File: src/rtl/key_debounce.sv
// rtl/key_debounce.sv - counter-based key debouncer with press/release/long-press pulses
// Long-press detection is compiled in only when KEY_DEBOUNCE_LONG_PRESS_EN is defined.
module key_debounce #(
   parameter int DEBOUNCE_CYCLES = 1000000,
   parameter int LONG_CYCLES     = 50000000,
   parameter bit ACTIVE_LOW      = 1'b0
) (
   input  logic clk,
   input  logic rst_n,
   input  logic btn_in,
   output logic btn_level,
   output logic press_pulse,
   output logic release_pulse,
   output logic long_pulse,
   output logic busy
);

   localparam int CW = $clog2(DEBOUNCE_CYCLES + 1);
   localparam logic [CW-1:0] CNT_LAST = CW'(DEBOUNCE_CYCLES - 1);

   typedef enum logic [1:0] {
      IDLE         = 2'd0,
      PRESS_WAIT   = 2'd1,
      PRESSED      = 2'd2,
      RELEASE_WAIT = 2'd3
   } state_t;

   state_t        state, state_nx;
   logic          s1, s2;
   logic [CW-1:0] cnt, cnt_nx;
   logic          level_nx, press_nx, release_nx, busy_nx;

   // Two-flop synchroniser; both stages reset to the released level.
   always_ff @(posedge clk) begin
      if (!rst_n) begin
         s1 <= 1'b0;
         s2 <= 1'b0;
      end else begin
         s1 <= btn_in ^ ACTIVE_LOW;
         s2 <= s1;
      end
   end

   always_ff @(posedge clk) begin
      if (!rst_n) begin
         state         <= IDLE;
         cnt           <= '0;
         btn_level     <= 1'b0;
         press_pulse   <= 1'b0;
         release_pulse <= 1'b0;
         busy          <= 1'b0;
      end else begin
         state         <= state_nx;
         cnt           <= cnt_nx;
         btn_level     <= level_nx;
         press_pulse   <= press_nx;
         release_pulse <= release_nx;
         busy          <= busy_nx;
      end
   end

   always_comb begin
      state_nx   = state;
      cnt_nx     = cnt;
      level_nx   = btn_level;
      press_nx   = 1'b0;
      release_nx = 1'b0;
      case (state)
         IDLE: begin
            if (s2) begin
               state_nx = PRESS_WAIT;
               cnt_nx   = '0;
            end
         end
         PRESS_WAIT: begin
            if (!s2) begin
               state_nx = IDLE;
               cnt_nx   = '0;
            end else if (cnt == CNT_LAST) begin
               state_nx = PRESSED;
               level_nx = 1'b1;
               press_nx = 1'b1;
            end else begin
               cnt_nx = cnt + CW'(1);
            end
         end
         PRESSED: begin
            if (!s2) begin
               state_nx = RELEASE_WAIT;
               cnt_nx   = '0;
            end
         end
         RELEASE_WAIT: begin
            if (s2) begin
               state_nx = PRESSED;
               cnt_nx   = '0;
            end else if (cnt == CNT_LAST) begin
               state_nx   = IDLE;
               level_nx   = 1'b0;
               release_nx = 1'b1;
            end else begin
               cnt_nx = cnt + CW'(1);
            end
         end
         default: begin
            state_nx = IDLE;
            cnt_nx   = '0;
         end
      endcase
      busy_nx = (state_nx == PRESS_WAIT) || (state_nx == RELEASE_WAIT);
   end

`ifdef KEY_DEBOUNCE_LONG_PRESS_EN
   localparam int LW = $clog2(LONG_CYCLES + 1);
   localparam logic [LW-1:0] LCNT_LAST = LW'(LONG_CYCLES - 1);

   logic [LW-1:0] lcnt, lcnt_nx;
   logic          long_fired, fired_nx, long_nx, long_q;

   always_ff @(posedge clk) begin
      if (!rst_n) begin
         lcnt       <= '0;
         long_fired <= 1'b0;
         long_q     <= 1'b0;
      end else begin
         lcnt       <= lcnt_nx;
         long_fired <= fired_nx;
         long_q     <= long_nx;
      end
   end

   // The fired flag is re-armed only by a freshly accepted press, so a
   // release bounce that falls back into PRESSED cannot fire a second time.
   always_comb begin
      lcnt_nx  = lcnt;
      fired_nx = long_fired;
      long_nx  = 1'b0;
      if (state == PRESS_WAIT && state_nx == PRESSED) begin
         lcnt_nx  = '0;
         fired_nx = 1'b0;
      end else if (state == PRESSED && state_nx == PRESSED && !long_fired) begin
         if (lcnt == LCNT_LAST) begin
            long_nx  = 1'b1;
            fired_nx = 1'b1;
         end else begin
            lcnt_nx = lcnt + LW'(1);
         end
      end
   end

   assign long_pulse = long_q;
`else
   // Long-press detection compiled out; LONG_CYCLES is referenced only here.
   assign long_pulse = 1'b0 && (LONG_CYCLES > 0);
`endif

endmodule

File: config.mk
export PLATFORM = ihp-sg13g2
export DESIGN_NAME = key_debounce
export DESIGN_NICKNAME = d
export VERILOG_FILES = /design/src/rtl/key_debounce.sv
export SDC_FILE = /design/constraint.sdc
export NUM_CORES = 1
export LEC_CHECK = 0
export CAP_MARGIN = 15
export CORE_MARGIN = 20
export CORE_UTILIZATION = 60
export CTS_CLUSTER_SIZE = 7
export DETAILED_ROUTE_END_ITERATION = 12
export DONT_BUFFER_PORTS = 1
export GPL_ROUTABILITY_DRIVEN = 0
export PLACE_DENSITY = 0.79
export SYNTH_ARGS = -nofsm -noshare
export SYNTH_HDL_FRONTEND = slang
export SYNTH_SLANG_ARGS = --single-unit
File: constraint.sdc
create_clock -name clk -period 1.99 [get_ports clk]
set_input_delay 0.0995 -clock clk [delete_from_list [all_inputs] [get_ports clk]]
set_output_delay 0.0995 -clock clk [all_outputs]
set_load 0.01 [all_outputs]
== Word-level counts from Yosys, hierarchy flattened ==
Index checks and enable logic that the tools add are counted.
Widths: inputs -> output; s select.

* Bits in registers: 28
* Input port bits: 3
* Output and inout port bits: 5

* $add $sub $neg: 1
* Eq/ne operators: 12
* Muxes and demuxes: 19
* Bitwise operators: 2
* Reductions and logical operators: 7

{| class="wikitable"
|+ Operators with widths
! cell !! number
|-
| $mux 20 || 5
|-
| $pmux 20 s4 || 1
|-
| $add 20x1->20 const B || 1
|-
| $eq 20x20->1 const B || 1
|-
| $mux 2 || 6
|-
| $ne 2x2->1 const B || 6
|-
| $pmux 2 s4 || 1
|-
| $eq 2x2->1 const B || 3
|-
| $mux 1 || 5
|-
| $reduce_and 5->1 || 1
|-
| $eq 2x1->1 const B || 2
|-
| $reduce_and 3->1 || 1
|-
| $reduce_or 3->1 || 1
|-
| $logic_not 2->1 || 1
|-
| $not 1->1 || 2
|-
| $pmux 1 s2 || 1
|-
| $reduce_and 2->1 || 1
|-
| $reduce_bool 2->1 || 1
|-
| $logic_or 1x1->1 || 1
|}

== Longest topological paths before layout ==
Gate-level depths: netlist (run 1).

* Word-level depth: 6
* Gate-level depth with buffers: 6
* Mapped depth without buffers: 5

== Worst setup path after synthesis (run 1) ==
No wires, ideal clock.

* Kind: register to register
* Start point: register cnt[0]
* End point: register cnt[17]
* Arrival: 1.041 ns
* Data required time: 1.873 ns
* Setup slack: 0.832 ns
* Stages on the path, launching flop included: 7
* Buffers on the path: 1
* Clock period less this slack: 1.158 ns
* Cell sequence: dfrbpq_1 > nand3_1 > buf_4 > nor4_2 > and4_1 > and3_1 > a21o_1

* Word-level cells in the longest chain between the ends: 4

{| class="wikitable"
|+ Ends and longest elaborated chain
! what !! line !! source
|-
| from (decl) || 30 || <nowiki>logic [CW-1:0] cnt, cnt_nx;</nowiki>
|-
| from (signal assigned) || 54 || <nowiki>cnt <= cnt_nx;</nowiki>
|-
| $add 20x1->20 or $eq 20x20->1 (tied branches) || -- ||
|-
| $mux 20 * || 79, 97 ||
|-
| $mux 20, on equally long branches || 94, 76 ||
|-
| $pmux 20 s4 * || 68 || <nowiki>case (state)</nowiki>
|}

Every way passes the cells marked *; elsewhere a longest branch is shown, timed or not.
A chain may end at the register's enable or synchronous reset.

== Worst setup path after layout (run 1) ==
* Start point: register cnt[0]
* End point: register btn_level

* Word-level cells in the longest chain between the ends: 3

{| class="wikitable"
|+ Ends and longest elaborated chain
! what !! line !! source
|-
| $eq 20x20->1 * || 79, 97 ||
|-
| $ne 2x2->1 (no source line) || -- ||
|-
| $reduce_and 5->1 (no source line) * || -- ||
|-
| to (signal assigned) || 55 || <nowiki>btn_level <= level_nx;</nowiki>
|-
| to (decl) || 11 || <nowiki>output logic btn_level,</nowiki>
|}

Marked as above.

==> results.json, run 1 <==
{
  "cts-root-buf": "buf_2",
  "rows": 17,
  "final_cell_count_no_fill": 210,
  "worstMarginPinSlew_ns": 0.474,
  "hold_viol_final": 0,
  "syn_area_per_cell_sq_um": 15.4,
  "path_class": "register to register",
  "fin_crit_ns": 1.47,
  "maxSlewHeadroom": 0.811,
  "nWellTaps": 0,
  "cts_tree": "done",
  "worst-path-buf-inv": 0,
  "worstPathRequired_ns": 2.08,
  "fp.dieArea_sq_um": 11600,
  "crit_path_start_kind": "register",
  "first_iter_violations": 83,
  "insertion_delay_ns": 0.21,
  "grt.total_usage": 0.0581,
  "drt-pass1-iter-count": 4,
  "drt-total-wl_microns": 4510,
  "peakVddDrop_v": 0.00238,
  "cp_slowest_stage_delay_ns": 0.31,
  "post-cts-setup-buffers": 0,
  "io_buffer_count": 0,
  "timing.hold.ws_ns": 0.00730,
  "crit_family": "simple AND/OR/NAND/NOR gates",
  "fin_skew_ns": 0.00518,
  "drv_cap": 0,
  "final_util": 0.694,
  "final.setup.worst_slack_ns": 0.515,
  "min_path_type": "input port to register",
  "setup_viol": 0,
  "synth_seq_area_share": 0.484,
  "synth_top_area_frac": 0.484,
  "fmax_ghz": 0.678,
  "swShare": 0.140,
  "clkTransAtPathRegs_ns": 0.07,
  "grt_max_degree": 9,
  "cts_num_sinks": 27,
  "cts_max_path_buffers": 2,
  "place_area_sq_um": 2900,
  "synth_ff_type": "dfrbpq_1",
  "synth_common_cells": "o21ai_1, dfrbpq_1, nand2_1",
  "drv_fanout": 0,
  "route.detailed.drc": 0,
  "die_x_microns": 107,
  "worstSetupEndpointType": "register",
  "wl_per_cell_microns": 21.5,
  "fill_cells": 194,
  "clockPowerShare": 0.171,
  "pin_count": 8,
  "seqPwrFrac": 0.797,
  "combPwrFrac": 0.031,
  "placedCellCount": 201,
  "final_cell_area_sq_um": 3000,
  "synthCells": 177,
  "synth_seq_cells": 27,
  "initial_core_util": 0.633,
  "worst_ep_arrival_time_ns": 1.56,
  "p_per_area_nw_per_um2": 307,
  "yosysMostFrequentCell": "o21ai_1",
  "via_per_inst": 6.45,
  "n_antenna_cell": 0,
  "post-route-period-util": 0.741,
  "synth.area.top_cells": "dfrbpq_1, o21ai_1, a21oi_1",
  "slowest_stage": "nand3_1",
  "antenna_found_initial": 0,
  "vias": 1355,
  "dpl.hpwl_microns": 3230,
  "core_area_sq_um": 4320,
  "yosysUniqueCellTypes": 30,
  "grt_pass1_vias": 1299,
  "ant_nets": 0,
  "die_h_microns": 107,
  "setup_tns_ns": 0,
  "pre_cts_ws_ns": 0.569,
  "synth_area_sq_um": 2730,
  "intPower_mw": 0.792,
  "rsz0062_at_grt": "false",
  "cts_resized": 0,
  "ctsHtreeMaxLevel": 2,
  "cp_max_fo": 7,
  "grt-ovfl-total": 0,
  "ys_warn_count": 1,
  "finalMaxSlewViolations": 0,
  "post_route_cells_drive_above_1_share": 0.0381,
  "p_leak_nw": 95.9,
  "power_mw": 0.921,
  "cts-buffers-inserted": 5,
  "post-synth-top-area-cell": "dfrbpq_1",
  "final_nets": 214,
  "syn2layout_area_growth_pct": 9.69,
  "p_switching_mw": 0.129,
  "grt_pass1_wl_microns": 7450,
  "status": "completed",
  "worstPathCellList": "nand3_1 -> nor3_2 -> and4_1 -> mux2_1 -> a21oi_1"
}
flip-flops by register name (all words and copies together), names as in the netlist:
register       count
press_pulse        1
s1                 1
btn_level          1
cnt               20
state              2
s2                 1
release_pulse      1
power by group through the flow:
stage                     registers [mW]  clock network, mW  logic [mW]
final                              0.734              0.158      0.0290
after global routing               0.732              0.182      0.0326
after CTS                          0.733              0.165      0.0261
after detailed placement           0.750                  0      0.0228
after global placement             0.749                  0      0.0224
after floorplan                    0.749                  0      0.0204
repair_timing:
action / CTS / global route
endpoints found under the setup margin: 0 / 0
hold endpoints to repair: 5 / 1
hold buffers: 2 / 1
final cells by class:
class	instances	area, sq um	share of cell area
sequential	27	1320	0.441
clock buffer	5	45.4	0.0151
clock inverter	1	5.44	0.00182
multi-input combinational	133	1300	0.432
tie	28	203	0.0678
timing repair buffer	6	70.8	0.0236
inverter	10	54.4	0.0182
kinds of logic after synthesis:
logic type                synth area share
other                              0.00531
xor gates and xnor gates            0.0106
DFF                                  0.484
AOI/OAI and AO/OA                    0.179
buffers and inverters               0.0365
muxes                               0.0133
and+or+nand+nor                      0.272
layout by cell type, fill, tap and decap left out, drive strengths merged:
| cell type | synthesis | routed |
|---|---|---|
| or3 | 1 | 1 |
| or2 | 1 | 1 |
| mux2 | 2 | 2 |
| a221oi | 1 | 1 |
| nor2b | 1 | 1 |
| dfrbpq | 27 | 27 |
| nor4 | 4 | 4 |
| xor2 | 1 | 1 |
| xnor2 | 1 | 1 |
| dlygate4sd3 | 0 | 3 |
| nor2 | 7 | 7 |
| nand2 | 17 | 17 |
| and4 | 2 | 2 |
| and3 | 5 | 5 |
| tiehi | 1 | 27 |
| inv | 10 | 11 |
| a21o | 3 | 3 |
| tielo | 1 | 1 |
| nand3b | 2 | 2 |
| a21oi | 16 | 16 |
| nor3 | 7 | 7 |
| nand3 | 12 | 12 |
| nand4 | 6 | 6 |
| nand2b | 6 | 6 |
| buf | 5 | 8 |
| o21ai | 32 | 32 |
| and2 | 6 | 6 |
worst paths after layout:
check                                  to  startpoint  cells after the start  slack [ns]
worst min-delay path               cnt[3]       rst_n                      2       0.007
worst max register to register  btn_level      cnt[0]                      5        0.52
worst max-delay path            btn_level      cnt[0]                      5        0.52
worst min register to register         s2          s1                      1        0.28
layer usage:
layer	vias to the layer above	wire length, microns	GRT usage
Metal1	686	-	-
Metal2	619	2270	0.153
Metal3	50	2070	0.0881
Metal4	0	167	0
Metal5	-	0	0
No activity file was read; power rests on OpenSTA's default activity.
==> inputs of run 2 (changes only) <==
Settings changed: ABC_AREA set to 1, CORE_ASPECT_RATIO set to 1.25, CORE_UTILIZATION 60 to 55, PLACE_DENSITY 0.79 to 0.76.
Clock period 1.99 ns to 1.2 ns, I/O delays scaled along.
==> run 2 against run 1 <==
- the flow now finishes with violations (hold timing, setup timing)
- worst setup slack worse by 0.89 ns
- clock skew is 0.0029 ns lower
- count of clock-buffer cells in the layout rose by 2
- clock power up 130%
- die area rose by 3.9%
- register-to-register slack lost 0.89 ns
- maximum frequency down 6.2%
- global-route usage increased by 0.31 points
- flip-flop and latch count is the same
- design area up 21%
- critical endpoint is now cnt[18]
- largest power group unchanged
==> results.json, run 2 <==
{
  "drv_cap": 0,
  "syn2layout_area_growth_pct": 37.2,
  "grt-ovfl-total": 0,
  "timing.hold.ws_ns": -0.0470,
  "peakVddDrop_v": 0.00723,
  "holdCritStartpoint": "rst_n",
  "via_per_inst": 5.41,
  "worstSetupEndpointType": "register",
  "layout_commonest_cell": "buf_1",
  "route.detailed.drc": 0,
  "hold_viol_final": 5,
  "dpl.hpwl_microns": 3440,
  "post_route_cells_drive_above_1_share": 0.198,
  "cts-buffers-inserted": 5,
  "antenna_found_initial": 0,
  "path_class": "register to register",
  "regToRegStartpoint": "cnt[1]",
  "final.setup.worst_slack_ns": -0.372,
  "clkTransAtPathRegs_ns": 0.05,
  "synth.area.top_cells": "dfrbpq_1, nand2_1, a21oi_1",
  "fin_skew_ns": 0.00226,
  "setup_viol": 14,
  "cp-startpoint": "cnt[1]",
  "synth_area_sq_um": 2650,
  "cts_num_sinks": 27,
  "min_path_type": "input port to register",
  "grt.total_usage": 0.0612,
  "n_antenna_cell": 0,
  "first_iter_violations": 59,
  "yosysMostFrequentCell": "nand2_1",
  "cts_tree": "done",
  "regMostFlops": "cnt",
  "cts_max_path_buffers": 2,
  "fp.dieArea_sq_um": 12000,
  "io_buffer_count": 0,
  "final_nets": 285,
  "ant_nets": 0,
  "wl_per_cell_microns": 18.8,
  "worstMarginPinSlew_ns": 0.195,
  "fmax_ghz": 0.636,
  "insertion_delay_ns": 0.19,
  "synth_seq_cells": 27,
  "grt_max_degree": 10,
  "grt_pass1_vias": 1409,
  "largest_register_ffs": 20,
  "maxSlewHeadroom": 0.922,
  "die_x_microns": 102,
  "nWellTaps": 0,
  "drt-total-wl_microns": 5320,
  "synth_seq_area_share": 0.499,
  "ys_warn_count": 1,
  "initial_core_util": 0.596,
  "yosysUniqueCellTypes": 22,
  "core_area_sq_um": 4450,
  "violations": "hold timing, setup timing",
  "fin_crit_ns": 1.57,
  "drv_fanout": 0,
  "p_per_area_nw_per_um2": 452,
  "final_cell_area_sq_um": 3640,
  "die_h_microns": 118,
  "rsz0062_at_grt": "true",
  "synthCells": 183,
  "synth_ff_type": "dfrbpq_1",
  "status": "finished, violations left",
  "cp_max_fo": 3,
  "post-route-period-util": 1.31,
  "worstPathRequired_ns": 1.28,
  "syn_area_per_cell_sq_um": 14.5,
  "vias": 1530,
  "post-synth-top-area-cell": "dfrbpq_1",
  "synth_common_cells": "nand2_1, inv_1, dfrbpq_1",
  "p_leak_nw": 71.3,
  "crit_path_start_kind": "register",
  "cts-root-buf": "buf_4",
  "drt-pass1-iter-count": 4,
  "rows": 19,
  "grt_pass1_wl_microns": 8290,
  "synth_top_area_frac": 0.499,
  "ctsHtreeMaxLevel": 2,
  "power_mw": 1.64,
  "pin_count": 8,
  "worst_ep_arrival_time_ns": 1.65,
  "largestRegisters": "cnt: 20 flops, state: 2 flops",
  "place_area_sq_um": 3190,
  "finalMaxSlewViolations": 0,
  "layout_common_cells": "buf_1, tiehi, nand2_1"
}
==> run 2: cell types whose count changed after synthesis, moves of 3 or more <==
cell     delta
nor2_1     +10
nand2_1    +18
a22oi_1     +4
nor3_2      +6
a21o_1      -3
inv_1      +19
and2_1      -6
and3_1      -5
o21ai_1    -30
a21oi_1     +3
==> run 2: through the flow <==
stage | setup TNS [ns] | hold WS [ns] | cells | util | setup slack (ns)
floorplan | -1.03 | 0.143 | 209 | - | -0.189
global placement | -1.09 | 0.147 | 254 | 0.717 | -0.178
detailed placement | -2.10 | 0.150 | 254 | 0.717 | -0.223
CTS | -1.44 | -0.0538 | 281 | 0.787 | -0.194
global route | -3.57 | -0.0601 | 283 | 0.818 | -0.478
finish | -2.22 | -0.0470 | 283 | 0.818 | -0.372
==> run 2: final cells by class <==
cell class,instances,area (sq um)
sequential,27,1330
clock inverter,1,5.44
inverter,29,176
fill,180,811
tie,28,203
clock buffer,7,87.1
timing repair buffer,71,611
multi-input combinational,120,1220
==> run 2: report_power, final <==
part           internal [mW]  switching, mW  total [mW]
clock                  0.176          0.196       0.371
sequential              1.22        0.00224        1.22
combinational         0.0171         0.0347      0.0518
==> run 2: path summary, 6_finish.rpt <==
check	endpoint	cells past startpoint	slack, ns
worst min-delay path	cnt[10]	2	-0.05
worst max register to register	cnt[18]	10	-0.37
worst min register to register	release_pulse	1	0.31
worst max-delay path	cnt[18]	10	-0.37
==> run 2: cell families after synthesis <==
| logic type | share of synthesized area |
|---|---|
| other | 0.00548 |
| XOR/XNOR | 0.0219 |
| AND/OR/NAND/NOR | 0.292 |
| AO/OA/AOI/OAI | 0.105 |
| buffers and inverters | 0.0767 |
| flip-flops | 0.499 |
==> run 2: critical path, cell delays in order, from the launching register on <==
cell      delay, ns
dfrbpq_2       0.21
nand3_1        0.13
nor3_2         0.11
nand4_1        0.20
nor3_2         0.14
nand4_1        0.17
nor3_2         0.15
nand4_1        0.17
nand2_1        0.07
nand2_1        0.05
nor2_1         0.05
==> run 2: timing repair <==
| item | 4_1_cts | 5_1_grt |
|---|---|---|
| hold endpoints to repair | 7 | 6 |
| setup endpoints to repair | 19 | 21 |
| gates resized for setup | 18 | 24 |
| pin swaps | 10 | 8 |
| setup buffers | 20 | 8 |
| hold buffers | 3 | 1 |
==> run 2: layer usage <==
metal / routed length [microns] / GRT usage / vias to the layer above
Metal1: - / - / 796
Metal4: 233 / 0 / 0
Metal5: 0 / 0 / -
Metal3: 1860 / 0.0784 / 52
Metal2: 3230 / 0.181 / 682
==> inputs of run 3 (changes only) <==
Settings changed: ABC_AREA 1 to unset, CTS_CLUSTER_SIZE 7 to 8.
==> run 3 against run 2 <==
- the run now ends clean
- clock power down 10%
- register-to-register slack better by 0.41 ns
- design area decreased by 6.8%
- sequential power barely moved
- cell count down 12%
- highest routed layer unchanged
- count of clock-buffer cells in the layout fell by 2
- critical path depth fell by 4
- maximum frequency is 36% higher
- first-iteration DRC count increased by 110%
- worst setup slack better by 0.41 ns
- power fell by 1.3%
- via count is 0.33% higher
==> results.json, run 3 (synthesis gave the netlist of run 1 again) <==
{
  "largest_register_ffs": 20,
  "regMostFlops": "cnt",
  "gr-usage-metal4": 0.00202,
  "metal2Wirelength_microns": 2890,
  "nWellTaps": 0,
  "cts-buffers-inserted": 5,
  "grt_max_degree": 9,
  "worstSetupEndpointType": "register",
  "grt.total_usage": 0.0616,
  "drv_cap": 0,
  "final_cell_area_sq_um": 3390,
  "final_cell_count_no_fill": 249,
  "syn2layout_area_growth_pct": 24.0,
  "rows": 20,
  "pin_count": 8,
  "ctsHtreeMaxLevel": 2,
  "grt_pass1_vias": 1377,
  "setup_viol": 0,
  "antenna_found_initial": 0,
  "final.setup.worst_slack_ns": 0.0419,
  "first_iter_violations": 122,
  "io_buffer_count": 0,
  "fp.dieArea_sq_um": 12200,
  "peakVddDrop_v": 0.0132,
  "fill_cells": 228,
  "ant_nets": 0,
  "vias": 1535,
  "core_area_sq_um": 4750,
  "place_area_sq_um": 3080,
  "worst_ep_arrival_time_ns": 1.23,
  "drv_fanout": 0,
  "placedCellCount": 224,
  "timing.hold.ws_ns": 0.0610,
  "worstPathCellList": "nand2b_1 -> nor4_2 -> and4_1 -> buf_2 -> mux2_1 -> a21oi_2",
  "layout_common_cells": "o21ai_1, buf_1, tiehi",
  "final_nets": 253,
  "cp_slowest_stage_delay_ns": 0.22,
  "die_x_microns": 103,
  "worstPathRequired_ns": 1.27,
  "fin_crit_ns": 1.16,
  "cts_max_path_buffers": 2,
  "cts-root-buf": "buf_4",
  "finalMaxSlewViolations": 0,
  "crit_path_start_kind": "register",
  "drt-pass1-iter-count": 4,
  "n_antenna_cell": 0,
  "path_class": "register to register",
  "p_per_area_nw_per_um2": 478,
  "clkTransAtPathRegs_ns": 0.05,
  "maxSlewHeadroom": 0.867,
  "initial_core_util": 0.575,
  "min_path_type": "input port to register",
  "wl_metal4_microns": 373,
  "post-route-period-util": 0.965,
  "fin_skew_ns": 0.00588,
  "largestRegisters": "cnt: 20 flops, state: 2 flops",
  "cp_max_fo": 6,
  "cts_tree": "done",
  "grt_busiest_layer": "Metal2",
  "cts_num_sinks": 27,
  "p_leak_nw": 102,
  "pre_cts_ws_ns": 0.0121,
  "setup_tns_ns": 0,
  "rsz0062_at_grt": "true",
  "grt_use_metal3": 0.0781,
  "post_route_cells_drive_above_1_share": 0.124,
  "status": "completed",
  "grtUsagemetal2": 0.181,
  "route.detailed.drc": 0,
  "via_per_inst": 6.16,
  "die_h_microns": 119,
  "route.metal3.wl_microns": 1950,
  "grt-ovfl-total": 0,
  "worstMarginPinSlew_ns": 0.334,
  "slowest_stage": "dfrbpq_2",
  "hold_viol_final": 0,
  "drt-total-wl_microns": 5210,
  "grt_pass1_wl_microns": 8320,
  "wl_per_cell_microns": 20.9,
  "fmax_ghz": 0.864,
  "dpl.hpwl_microns": 3930,
  "insertion_delay_ns": 0.19
}
run 3: changes by cell type in the layout (fill, tap and decap cells not counted), moves of 3 or more:
cell     previous run  this run
nor2_2              4         0
nor2_1             13         7
and2_1              0         6
a22oi_1             4         0
a21o_1              0         3
nor3_2              9         1
and3_1              0         4
o21ai_1             2        32
nand2_1            26        15
inv_2               4         0
inv_1              24        11
buf_1              58        32
nand2_2            10         2
nor3_1              2         6
run 3: worst max-delay path, delay by kind of cell (launching register included):
kind            cells  cell delay, ns
buf+inv             1            0.08
mux                 1            0.16
simple gates        3            0.50
flops               1            0.22
compound gates      1            0.07
run 3: stage by stage:
stage / power [mW] / util
finish: 1.62 / 0.713
global route: 1.67 / 0.713
CTS: 1.63 / 0.681
detailed placement: 1.29 / 0.648
global placement: 1.29 / 0.648
floorplan: 1.28 / -
run 3: report_power, final:
group | switching (mW) | total (mW) | internal, mW
registers | 0.00495 | 1.23 | 1.22
clock network | 0.177 | 0.334 | 0.156
logic | 0.0365 | 0.0595 | 0.0229
run 3: area by class of cell:
cell class	count	area [sq um]	area share
inverter	10	54.4	0.0161
clock inverter	1	5.44	0.00161
timing repair buffer	45	392	0.116
multi-input combinational	133	1320	0.391
clock buffer	5	72.6	0.0214
tie	28	203	0.0600
sequential	27	1340	0.394
run 3: final timing paths:
path                            startpoint         to  slack, ns  depth (start not counted)
worst max-delay path               cnt[13]  btn_level       0.04                          6
worst min register to register          s1         s2       0.28                          1
worst min-delay path                 rst_n     cnt[0]       0.06                          2
worst max register to register     cnt[13]  btn_level       0.04                          6
run 3: per-layer routing:
layer,vias to the layer above,part of all wire
Metal5,-,0
Metal4,0,0.072
Metal3,69,0.37
Metal2,696,0.56
Metal1,770,-
run 3: what timing repair did:
| action | CTS | global route |
|---|---|---|
| setup endpoints to repair | 2 | 23 |
| cloned | 0 | 0 |
| hold endpoints to repair | 8 | 0 |
| hold buffers | 3 | 0 |
| pin swaps | 1 | 9 |
| resized for setup | 1 | 19 |
| setup buffers | 4 | 12 |
